`src/rtl/opamp_stim_pkg.sv`:
```
// Shared types and constants for the opamp PWM stimulus generator.
package opamp_stim_pkg;

   localparam int unsigned CODE_W = 8;
   localparam int unsigned CNT_W  = 8;

   localparam logic [CODE_W-1:0] CODE_MAX = '1;
   localparam logic [CNT_W-1:0]  CNT_MAX  = '1;

   typedef enum logic [1:0] {
      MODE_STATIC = 2'b00,
      MODE_RAMP   = 2'b01,
      MODE_TRI    = 2'b10,
      MODE_OFF    = 2'b11
   } mode_e;

   typedef enum logic {
      DIR_UP   = 1'b0,
      DIR_DOWN = 1'b1
   } dir_e;

   // Code plus triangle direction after one period-boundary step
   typedef struct packed {
      dir_e              dir;
      logic [CODE_W-1:0] code;
   } step_t;

   // Per-boundary code update for the active mode; triangle bounces at 0 and max
   function automatic step_t mode_step(mode_e mode, logic [CODE_W-1:0] code, dir_e dir);
      step_t s;
      s.code = code;
      s.dir  = dir;
      case (mode)
         MODE_RAMP: s.code = code + CODE_W'(1);
         MODE_TRI: begin
            if (dir == DIR_UP) begin
               if (code == CODE_MAX) begin
                  s.code = code - CODE_W'(1);
                  s.dir  = DIR_DOWN;
               end else begin
                  s.code = code + CODE_W'(1);
               end
            end else begin
               if (code == '0) begin
                  s.code = CODE_W'(1);
                  s.dir  = DIR_UP;
               end else begin
                  s.code = code - CODE_W'(1);
               end
            end
         end
         default: ;
      endcase
      return s;
   endfunction

endpackage

```
`src/rtl/opamp_stim_sync.sv`:
```
// Two-flop synchronizer for the asynchronous load pad, with rising-edge detect.
module opamp_stim_sync (
   input  logic clk,
   input  logic rst_n,
   input  logic async_i,
   output logic rise_c
);

   logic sync1_q;
   logic sync2_q;
   logic prev_q;

   // Metastability chain plus one delayed copy for edge detection
   always_ff @(posedge clk or negedge rst_n) begin
      if (!rst_n) begin
         sync1_q <= 1'b0;
         sync2_q <= 1'b0;
         prev_q  <= 1'b0;
      end else begin
         sync1_q <= async_i;
         sync2_q <= sync1_q;
         prev_q  <= sync2_q;
      end
   end

   // Decoded purely from flops, so it is glitch-free within the cycle
   assign rise_c = sync2_q & ~prev_q;

endmodule

```
`src/rtl/opamp_pwm_stim.sv`:
```
// Opamp stimulus generator: 256-cycle PWM (or first-order sigma-delta when
// OPAMP_STIM_SDM_EN is defined) with static/ramp/triangle/off code sequencing.
// Loads are shadowed and committed only at the period boundary.
module opamp_pwm_stim (
   input  logic       clk,
   input  logic       rst_n,
   input  logic       ena,
   input  logic [7:0] code_in,
   input  logic [1:0] mode_in,
   input  logic       ld,
   output logic       pwm_out,
   output logic       period_stb,
   output logic [7:0] cur_code,
   output logic       pending
);

   import opamp_stim_pkg::*;

   logic              ld_rise;
   logic              boundary;
   logic              pwm_bit;
   step_t             step;

   logic [CNT_W-1:0]  cnt_q,         cnt_d;
   logic [CODE_W-1:0] cur_code_q,    cur_code_d;
   mode_e             mode_q,        mode_d;
   dir_e              dir_q,         dir_d;
   logic [CODE_W-1:0] shadow_code_q, shadow_code_d;
   mode_e             shadow_mode_q, shadow_mode_d;
   logic              pending_q,     pending_d;
   logic              pwm_q,         pwm_d;

   opamp_stim_sync u_sync (
      .clk     (clk),
      .rst_n   (rst_n),
      .async_i (ld),
      .rise_c  (ld_rise)
   );

   assign boundary = ena & (cnt_q == CNT_MAX);

`ifdef OPAMP_STIM_SDM_EN
   logic [CODE_W-1:0] acc_q, acc_d;
   logic [CODE_W:0]   sdm_sum;

   assign sdm_sum = {1'b0, acc_q} + {1'b0, cur_code_q};
   assign acc_d   = ena ? sdm_sum[CODE_W-1:0] : acc_q;
   assign pwm_bit = sdm_sum[CODE_W];

   // Sigma-delta accumulator; free-running across period boundaries
   always_ff @(posedge clk or negedge rst_n) begin
      if (!rst_n) begin
         acc_q <= '0;
      end else begin
         acc_q <= acc_d;
      end
   end
`else
   assign pwm_bit = (cnt_q < cur_code_q);
`endif

   // Next-state: shadow capture, period counter, boundary commit/step, output bit
   always_comb begin
      cnt_d         = cnt_q;
      cur_code_d    = cur_code_q;
      mode_d        = mode_q;
      dir_d         = dir_q;
      shadow_code_d = shadow_code_q;
      shadow_mode_d = shadow_mode_q;
      pending_d     = pending_q;
      step          = mode_step(mode_q, cur_code_q, dir_q);

      if (ld_rise) begin
         shadow_code_d = code_in;
         shadow_mode_d = mode_e'(mode_in);
         pending_d     = 1'b1;
      end

      if (ena) begin
         cnt_d = cnt_q + CNT_W'(1);
      end

      // A load detected on the boundary cycle itself is taken through the _d path
      if (boundary) begin
         if (pending_d) begin
            cur_code_d = shadow_code_d;
            mode_d     = shadow_mode_d;
            dir_d      = DIR_UP;
            pending_d  = 1'b0;
         end else begin
            cur_code_d = step.code;
            dir_d      = step.dir;
         end
      end

      pwm_d = ena & (mode_q != MODE_OFF) & pwm_bit;
   end

   // State registers
   always_ff @(posedge clk or negedge rst_n) begin
      if (!rst_n) begin
         cnt_q         <= '0;
         cur_code_q    <= '0;
         mode_q        <= MODE_STATIC;
         dir_q         <= DIR_UP;
         shadow_code_q <= '0;
         shadow_mode_q <= MODE_STATIC;
         pending_q     <= 1'b0;
         pwm_q         <= 1'b0;
      end else begin
         cnt_q         <= cnt_d;
         cur_code_q    <= cur_code_d;
         mode_q        <= mode_d;
         dir_q         <= dir_d;
         shadow_code_q <= shadow_code_d;
         shadow_mode_q <= shadow_mode_d;
         pending_q     <= pending_d;
         pwm_q         <= pwm_d;
      end
   end

   assign pwm_out    = pwm_q;
   assign period_stb = boundary;
   assign cur_code   = cur_code_q;
   assign pending    = pending_q;

endmodule

```
`config.mk`:
```
export PLATFORM = ihp-sg13g2
export DESIGN_NAME = opamp_pwm_stim
export DESIGN_NICKNAME = d
export VERILOG_FILES = /design/src/rtl/opamp_stim_pkg.sv /design/src/rtl/opamp_stim_sync.sv /design/src/rtl/opamp_pwm_stim.sv
export SDC_FILE = /design/constraint.sdc
export NUM_CORES = 1
export LEC_CHECK = 0
export BUFFER_PORTS_ARGS = -buffer_cell sg13g2_buf_2
export CELL_PAD_IN_SITES_DETAIL_PLACEMENT = 1
export CELL_PAD_IN_SITES_GLOBAL_PLACEMENT = 1
export CORE_ASPECT_RATIO = 1.1
export CORE_MARGIN = 22
export CORE_UTILIZATION = 46
export DETAILED_ROUTE_END_ITERATION = 12
export PLACE_DENSITY = 0.88
export SETUP_SLACK_MARGIN = 0.3
export SYNTH_ARGS = -nofsm -noshare
export SYNTH_HDL_FRONTEND = slang
export SYNTH_SLANG_ARGS = --single-unit
```
`constraint.sdc`:
```
create_clock -name clk -period 1.3 [get_ports clk]
set_input_delay 0.13 -clock clk [delete_from_list [all_inputs] [get_ports clk]]
set_output_delay 0.13 -clock clk [all_outputs]
set_load 0.05 [all_outputs]
```
==> metrics.txt, run 1 <==
GPL Wtd Cong=0.486; syn nets=216; Final WS setup=46.9 ps; Initial DRC Count=113; Via Count=1764; Antenna diodes=0; setup TNS=0 ps; Netlist Area Pre-Place=0.00343 mm²; Reg2Reg Launch Point=cnt_q[0]$_DFFE_PN0P_; core area=0.00714 mm²; Setup WS pre-CTS=-38.1 ps; fraction of layout instances using a drive strength above 1=26.4%; H-tree depth=3; type of the most critical hold path=in2reg; R2R Setup Slk=50 ps; CTS root buffer=buf_4; grt total ovfl=0; worst endpoint required time=1410 ps; post-layout instance area=0.00434 mm²; critical path startpoint=cnt_q[0]$_DFFE_PN0P_; Critical Path Sink Type=flip-flop; critical path arrival=1360 ps; maximum vdd drop=4.68 mV; DR pass1 iterations=4; first-pass GRT wire length=11900 µm; Layout Skew=7.17 ps; Lkg Pwr=171 nW; CTS max path bufs=2; most common flop cell mapped by yosys=dfrbpq_1; Clk pin slew, worst setup/hold paths=40 ps; final worst-path cycle share=96.4%; post-layout min period=1250 ps; hold path cells=2; max-fanout violation count=0; worst hold margin=78.6 ps; Post-DP Area=0.00379 mm²; Worst Hold Path EP=cnt_q[0]$_DFFE_PN0P_; Die Y=135 µm; Reg-to-Reg End=cur_code[4]$_DFFE_PN0P_; initial antenna violation count=0; GRT Util Overall=6.38%; maxcap violations=0; Slew Viols, Final=0; DR WL/cell=26.0 µm; tap cell count=0; fin cells=292; Cell Pwr Density=590 mW/mm²; Max Fclk=798 MHz; Clock Latency Late Sink=230 ps; total die area=0.0170 mm²; Final Routed Wirelength=7590 µm; final setup vio count=0; DR vias/cell=6.04; outcome=complete, no violations; CP Launch Type=flip-flop; FF+latch count, synth=34; largest net degree at the start of global routing=9; vias in the first global route=1838; total power=2.56 mW; CTS tree=built; Reg2Reg Depth=9; DRC=0; Row Count=23; Setup CP Type=reg2reg; HP Start=ena; unrepaired setup endpoints after global routing=yes; final core occ=60.9%; Port Buffers=24; Initial Util=48.1%; distinct cell type count after synthesis=33; Ys Warns=1; width of the die=126 µm; Syn Inst Count=202; area grow syn2layout=26.5%; hpwl dp=5430 µm; clock buffer count from CTS=9; Cells after DPL=245; Nets=301; clock sink total=34; Rel. slew slack=89.5%; ANT nets after route=0; worst-path maximum fanout=3; Slew @ Worst Pin=262 ps; sequential element share of the synthesized area=48.5%; I/O pins=25; Syn Area/Cell=17.0 µm²; number of hold violations in the final report=0
cell type report:
class / count / area [µm²]
Clock inverter: 6 / 32.7
Inverter: 10 / 63.5
Multi-Input combinational cell: 149 / 1640
Clock buffer: 10 / 138
Sequential cell: 34 / 1680
Timing Repair Buffer: 83 / 789
Fill cell: 481 / 2790
timing repair:
item                       in CTS  in global routing
resized for setup              17                 14
hold buffers                    1                  0
setup endpoints to repair      14                 16
setup buffers                  22                  8
hold endpoints to repair        1                  0
pin swaps                      17                 14
state kept, by name, summed over array words and instances (netlist names):
signal          cells
cnt_q               8
cur_code            8
shadow_code_q       8
mode_q              2
shadow_mode_q       2
dir_q               1
pending             1
pwm_out             1
u_sync.prev_q       1
u_sync.sync1_q      1
u_sync.sync2_q      1
synth_stat cells, drive strengths merged, types with 7 or more instances:
library cell  number  share of area (%)
a21oi              8                2.1
a221oi            10                4.2
and2               7                1.8
buf                9                3.2
dfrbpq            34                 49
inv               10                1.7
mux2              13                6.9
nand2             18                3.8
nand3              9                2.4
nor2              14                3.1
o21ai             26                6.9
xnor2              8                3.4
critical path: stages (launching register included):
cell	delay [ps]
dfrbpq_2	190
and4_2	200
nand4_1	140
buf_2	140
buf_1	80
buf_2	80
nor2_2	80
o21ai_1	80
a21oi_1	90
o21ai_1	50
worst max path at each step:
stage | cells after the start | to
after floorplan | 7 | cur_code[2]$_DFFE_PN0P_
after global placement | 6 | cur_code[6]$_DFFE_PN0P_
after detailed placement | 6 | cur_code[6]$_DFFE_PN0P_
after CTS | 7 | cur_code[6]$_DFFE_PN0P_
after global routing | 9 | cur_code[4]$_DFFE_PN0P_
final | 9 | cur_code[4]$_DFFE_PN0P_
report_power, final:
| part | switching, mW | internal (mW) | total, mW |
|---|---|---|---|
| clock | 0.269 | 0.276 | 0.544 |
| sequential | 0.0750 | 1.60 | 1.67 |
| combinational | 0.172 | 0.171 | 0.343 |
| total | 0.515 | 2.05 | 2.56 |
layer usage:
metal   wire length [µm]  track usage (%)
Metal5                 0                0
Metal4               204                0
Metal3              2890             8.89
Metal2              4500             17.8
kinds of logic after synthesis:
family | share of synthesized area, %
compound gates | 13.8
xor+xnor | 5.07
buf+inv | 4.97
flops | 48.5
mux | 6.87
simple gates | 20.7
cell usage in the layout, fill, tap and decap left out, drive strengths merged:
cell | netlist | routed
dfrbpq | 34 | 34
nor2b | 5 | 5
mux2 | 13 | 13
a22oi | 2 | 2
nand2b | 6 | 6
nor3 | 5 | 5
nand4 | 3 | 3
nor4 | 2 | 2
xor2 | 4 | 4
or4 | 1 | 1
a21oi | 8 | 8
dlygate4sd3 | 0 | 1
or3 | 1 | 1
inv | 10 | 16
or2 | 3 | 3
nor2 | 14 | 14
nand3 | 9 | 9
and4 | 2 | 2
nand2 | 18 | 18
o21ai | 26 | 26
and3 | 2 | 2
buf | 9 | 92
and2 | 7 | 7
xnor2 | 8 | 8
a221oi | 10 | 10
Power figures use the tool's default switching activity.
==> inputs of run 2 (changes only) <==
--- a/config.mk
+++ b/config.mk
@@ -9,7 +9,7 @@
 export CELL_PAD_IN_SITES_DETAIL_PLACEMENT = 1
 export CELL_PAD_IN_SITES_GLOBAL_PLACEMENT = 1
 export CORE_ASPECT_RATIO = 1.1
-export CORE_MARGIN = 22
+export CORE_MARGIN = 20
 export CORE_UTILIZATION = 46
 export DETAILED_ROUTE_END_ITERATION = 12
 export PLACE_DENSITY = 0.88
==> run 2 against run 1 <==
  * Cell count rose by 0.34%
  * Via count rose by 2.1%
  * Register-to-register slack got worse by 30 ps
  * Global-route usage rose by 0.43 points
  * Sequential cell count did not move
  * Sequential share of layout area fell by 0.14 points
==> metrics.txt, run 2 (synthesis gave the netlist of run 1 again) <==
Reg2Reg Depth=6; core area=0.00714 mm²; DR WL/cell=26.8 µm; DR vias/cell=6.15; post-layout min period=1290 ps; final core occ=61.1%; combinational power share=13.0%; CP Launch Type=flip-flop; sequential power share=65.5%; first-pass GRT wire length=11900 µm; largest net degree at the start of global routing=9; Cells after DPL=248; Clk pwr share=21.5%; Critical Path Sink Type=flip-flop; hpwl dp=5400 µm; width of the die=122 µm; area grow syn2layout=27.1%; Reg2Reg Launch Point=cur_code[2]$_DFFE_PN0P_; fraction of layout instances using a drive strength above 1=27.3%; Multi-input gate area=0.00164 mm²; Rel. slew slack=88.9%; slowest stage delay, CP=250 ps; Reg-to-Reg End=cur_code[2]$_DFFE_PN0P_; Via Count=1801; fin cells=293; critical path arrival=1390 ps; unrepaired setup endpoints after global routing=yes; Metal2 wire length=4600 µm; Sequential Area=0.00168 mm²; most used cell, CP=a221oi_1; commonest non-fill, non-tap cells in the layout=42 x buf_1, 36 x buf_2, 26 x o21ai_1, 24 x dfrbpq_1, 16 x nand2_1; outcome=complete, no violations; critical-path cell list=or4_1 -> o21ai_1 -> nand3_1 -> and2_2 -> a221oi_1 -> a221oi_1; CTS root buffer=buf_4; number of hold violations in the final report=0; total power=2.55 mW; Setup CP Type=reg2reg; worst hold margin=81.2 ps; final setup vio count=0; I/O pins=25; sw frac=20.3%; worst-path maximum fanout=7; H-tree depth=3; buffers and inverters on the worst path=0; Top delay family on crit path=simple AND/OR/NAND/NOR gates; WL Metal3=3000 µm; Die Y=131 µm; DR pass1 iterations=4; Layout Skew=6.22 ps; Metal4 WL post-DR=246 µm; ANT nets after route=0; Levels on crit path=6; grt total ovfl=0; Initial Util=48.1%; maxcap violations=0; R2R Setup Slk=10 ps; critical path startpoint=cur_code[2]$_DFFE_PN0P_; Filler cells=495; Max Fclk=777 MHz; sw power=0.517 mW; CTS max path bufs=2; Initial DRC Count=119; Clk pin slew, worst setup/hold paths=40 ps; Worst Setup EP=cur_code[2]$_DFFE_PN0P_; initial antenna violation count=0; Port Buffers=24; maximum vdd drop=4.03 mV; clock buffer count from CTS=9; Lkg Pwr=168 nW; total die area=0.0160 mm²; Final Routed Wirelength=7840 µm; Slew Viols, Final=0; Cell Pwr Density=585 mW/mm²; GRT Util Overall=6.81%; tap cell count=0; vias in the first global route=1796; most common cell after layout, fill and taps aside=buf_1; internal power=2.03 mW; final worst-path cycle share=99.0%; Slew @ Worst Pin=278 ps; Clock Latency Late Sink=240 ps; Row Count=23; worst endpoint required time=1410 ps; DRC=0; Antenna diodes=0; type of the most critical hold path=in2reg; CTS tree=built; Crit-path slowest cell=or4_1; clock sink total=34; max-fanout violation count=0; GPL Wtd Cong=0.485; Nets=302
==> run 2: cell types whose count changed in the layout (fill, tap and decap cells not counted), sizes merged <==
cell  change
buf       +1
==> run 2: power groups by stage <==
stage	logic [mW]	registers, mW	clock network, mW
2_1_floorplan	0.176	1.69	0
3_3_place_gp	0.268	1.69	0
3_5_place_dp	0.279	1.70	0
4_1_cts	0.316	1.67	0.569
5_1_grt	0.364	1.69	0.620
6_report	0.332	1.67	0.549
==> run 2: worst min path at each step <==
stage	startpoint	endpoint	slack, ps	depth (start not counted)
finish	ena	cnt_q[0]$_DFFE_PN0P_	80	2
global route	ena	cnt_q[0]$_DFFE_PN0P_	70	2
CTS	ena	cnt_q[0]$_DFFE_PN0P_	80	2
detailed placement	u_sync.sync1_q$_DFF_PN0_	u_sync.sync2_q$_DFF_PN0_	190	0
global placement	u_sync.sync1_q$_DFF_PN0_	u_sync.sync2_q$_DFF_PN0_	190	0
floorplan	ld	u_sync.sync1_q$_DFF_PN0_	160	0
==> run 2: final cells by class <==
cell class | instances | share of cell area, %
inverter | 10 | 1.46
sequential | 34 | 38.6
clock inverter | 6 | 0.748
timing repair buffer | 84 | 18.4
clock buffer | 10 | 3.16
multi-input combinational | 149 | 37.6
==> run 2: timing repair <==
action,CTS,global route
gates resized for setup,20,15
hold endpoints to repair,1,0
endpoints found under the setup margin,14,15
pin swaps,18,16
hold buffers,1,0
setup buffers,19,9
==> run 2: stage by stage <==
stage	area, µm²	setup TNS, ps	worst slack [ps]
after global placement	3810	0	37.7
after global routing	4360	-160	-54.3
after detailed placement	3810	0	25.7
after floorplan	3470	0	26.1
final	4360	0	12.5
after CTS	4230	0	108
==> run 2: routing by layer <==
metal | part of all wire (%) | global-route usage, %
Metal4 | 3.1 | 0
Metal2 | 59 | 19.0
Metal5 | 0 | 0
Metal3 | 38 | 9.19
==> inputs of run 3 (changes only) <==
--- a/config.mk
+++ b/config.mk
@@ -10,9 +10,9 @@
 export CELL_PAD_IN_SITES_GLOBAL_PLACEMENT = 1
 export CORE_ASPECT_RATIO = 1.1
 export CORE_MARGIN = 20
-export CORE_UTILIZATION = 46
+export CORE_UTILIZATION = 30
 export DETAILED_ROUTE_END_ITERATION = 12
-export PLACE_DENSITY = 0.88
+export PLACE_DENSITY = 0.64
 export SETUP_SLACK_MARGIN = 0.3
 export SYNTH_ARGS = -nofsm -noshare
 export SYNTH_HDL_FRONTEND = slang
==> run 3 against run 2 <==
  * Wire length shrank 2.1%
  * Sequential cell count stayed put
  * Sequential share of layout area down 0.28 points
  * Final area is 0.62% higher
  * Combinational power up 3%
  * Clock power about the same
  * Cell count rose by 1.7%
  * Global-route usage decreased by 1.8 points
  * Largest cell class unchanged
  * Critical path depth unchanged
  * First-iteration DRC count shrank 34%
==> metrics.txt, run 3 (synthesis gave the netlist of run 1 again) <==
Rel. slew slack=88.0%; maximum vdd drop=5.61 mV; Slew @ Worst Pin=302 ps; ANT nets after route=0; clock buffer count from CTS=9; worst endpoint required time=1400 ps; commonest non-fill, non-tap cells in the layout=51 x buf_1, 30 x buf_2, 26 x o21ai_1, 25 x dfrbpq_1, 17 x nand2_1; Row Count=28; critical-path cell list=or4_1 -> o21ai_1 -> nand3_1 -> and2_2 -> a221oi_1 -> a221oi_1; first-pass GRT wire length=11900 µm; Filler cells=776; Die Y=152 µm; number of hold violations in the final report=0; unrepaired setup endpoints after global routing=yes; fin cells=298; buffers and inverters on the worst path=0; Clk pin slew, worst setup/hold paths=40 ps; Max Fclk=839 MHz; CP Launch Type=flip-flop; Nets=307; maxcap violations=0; CTS tree=built; Post-DP Area=0.00378 mm²; DR WL/cell=25.8 µm; Setup CP Type=reg2reg; largest net degree at the start of global routing=9; Initial Util=31.9%; total die area=0.0216 mm²; Clock Latency Late Sink=230 ps; final setup vio count=0; critical path arrival=1290 ps; Critical Path Sink Type=flip-flop; H-tree depth=3; outcome=complete, no violations; Via Count=1746; final worst-path cycle share=91.7%; Port Buffers=24; Antenna diodes=0; Crit-path slowest cell=or4_1; WL Metal3=3170 µm; fraction of layout instances using a drive strength above 1=25.2%; DR vias/cell=5.86; tap cell count=0; max layer used=Metal4; setup TNS=0 ps; core area=0.0108 mm²; Cell Pwr Density=581 mW/mm²; Final Routed Wirelength=7680 µm; worst hold margin=75.6 ps; initial antenna violation count=0; width of the die=142 µm; DR pass1 iterations=4; Initial DRC Count=79; most common cell after layout, fill and taps aside=buf_1; GRT Util Overall=5.01%; vias in the first global route=1826; hpwl dp=5550 µm; CTS max path bufs=2; area grow syn2layout=27.9%; post-layout instance area=0.00439 mm²; Layout Skew=7.93 ps; post-layout min period=1190 ps; DRC=0; Cells after DPL=245; clock sink total=34; max-fanout violation count=0; GPL Wtd Cong=0.489; I/O pins=25; Top delay family on crit path=simple AND/OR/NAND/NOR gates; worst-path maximum fanout=7; Metal4 WL post-DR=225 µm; Metal2 wire length=4280 µm; type of the most critical hold path=in2reg; total power=2.55 mW; Slew Viols, Final=0; grt total ovfl=0; Lkg Pwr=396 nW; most used cell, CP=a221oi_1; CTS root buffer=buf_4; slowest stage delay, CP=220 ps
run 3: cell count changes in the layout (fill, tap and decap cells not counted), sizes merged:
cell / delta
buf: +5
run 3: repair_timing:
item,4_1_cts,5_1_grt
pin swaps,20,13
setup buffers,25,11
resized for setup,20,10
hold buffers,1,0
endpoints found under the setup margin,14,15
endpoints found under the hold margin,1,0
run 3: layout make-up:
class / count / area, µm² / area share (%)
sequential: 34 / 1680 / 38.3
multi-input combinational: 149 / 1640 / 37.4
clock inverter: 6 / 32.7 / 0.744
clock buffer: 10 / 138 / 3.14
inverter: 10 / 70.8 / 1.61
timing repair buffer: 89 / 826 / 18.8
run 3: path summary, 6_finish.rpt:
check	from	to	slack [ps]	cells after the start
setup reg to reg	cur_code[0]$_DFFE_PN0P_	cur_code[2]$_DFFE_PN0P_	110	6
min in group asynchronous	rst_n	u_sync.sync2_q$_DFF_PN0_	140	1
max in group asynchronous	rst_n	shadow_code_q[7]$_DFF_PN0_	850	2
setup / recovery	cur_code[0]$_DFFE_PN0P_	cur_code[2]$_DFFE_PN0P_	110	6
hold / removal	ena	cnt_q[0]$_DFFE_PN0P_	80	2
hold reg to reg	u_sync.sync1_q$_DFF_PN0_	u_sync.sync2_q$_DFF_PN0_	200	0
run 3: metrics by stage:
| stage | worst slack, ps | utilization, % |
|---|---|---|
| 2_1_floorplan | 26.1 | - |
| 3_3_place_gp | 80.2 | 35.1 |
| 3_5_place_dp | 46.3 | 35.1 |
| 4_1_cts | 126 | 39.5 |
| 5_1_grt | 45.7 | 40.8 |
| 6_report | 107 | 40.8 |
run 3: worst register-to-register path: cells and delay by family, from the launching register on:
family	cells	stage delay, ps
AOI/OAI and AO/OA	3	380
DFF	1	200
and+or+nand+nor	3	490
run 3: power breakdown:
part	internal [mW]	total (mW)	switching (mW)
clock network	0.276	0.548	0.272
registers	1.60	1.66	0.0661
logic	0.166	0.342	0.176
run 3: routing by layer:
layer,GRT usage [%],vias up
Metal5,0,-
Metal4,0,0
Metal3,7.69,26
Metal2,12.9,790
Metal1,-,930
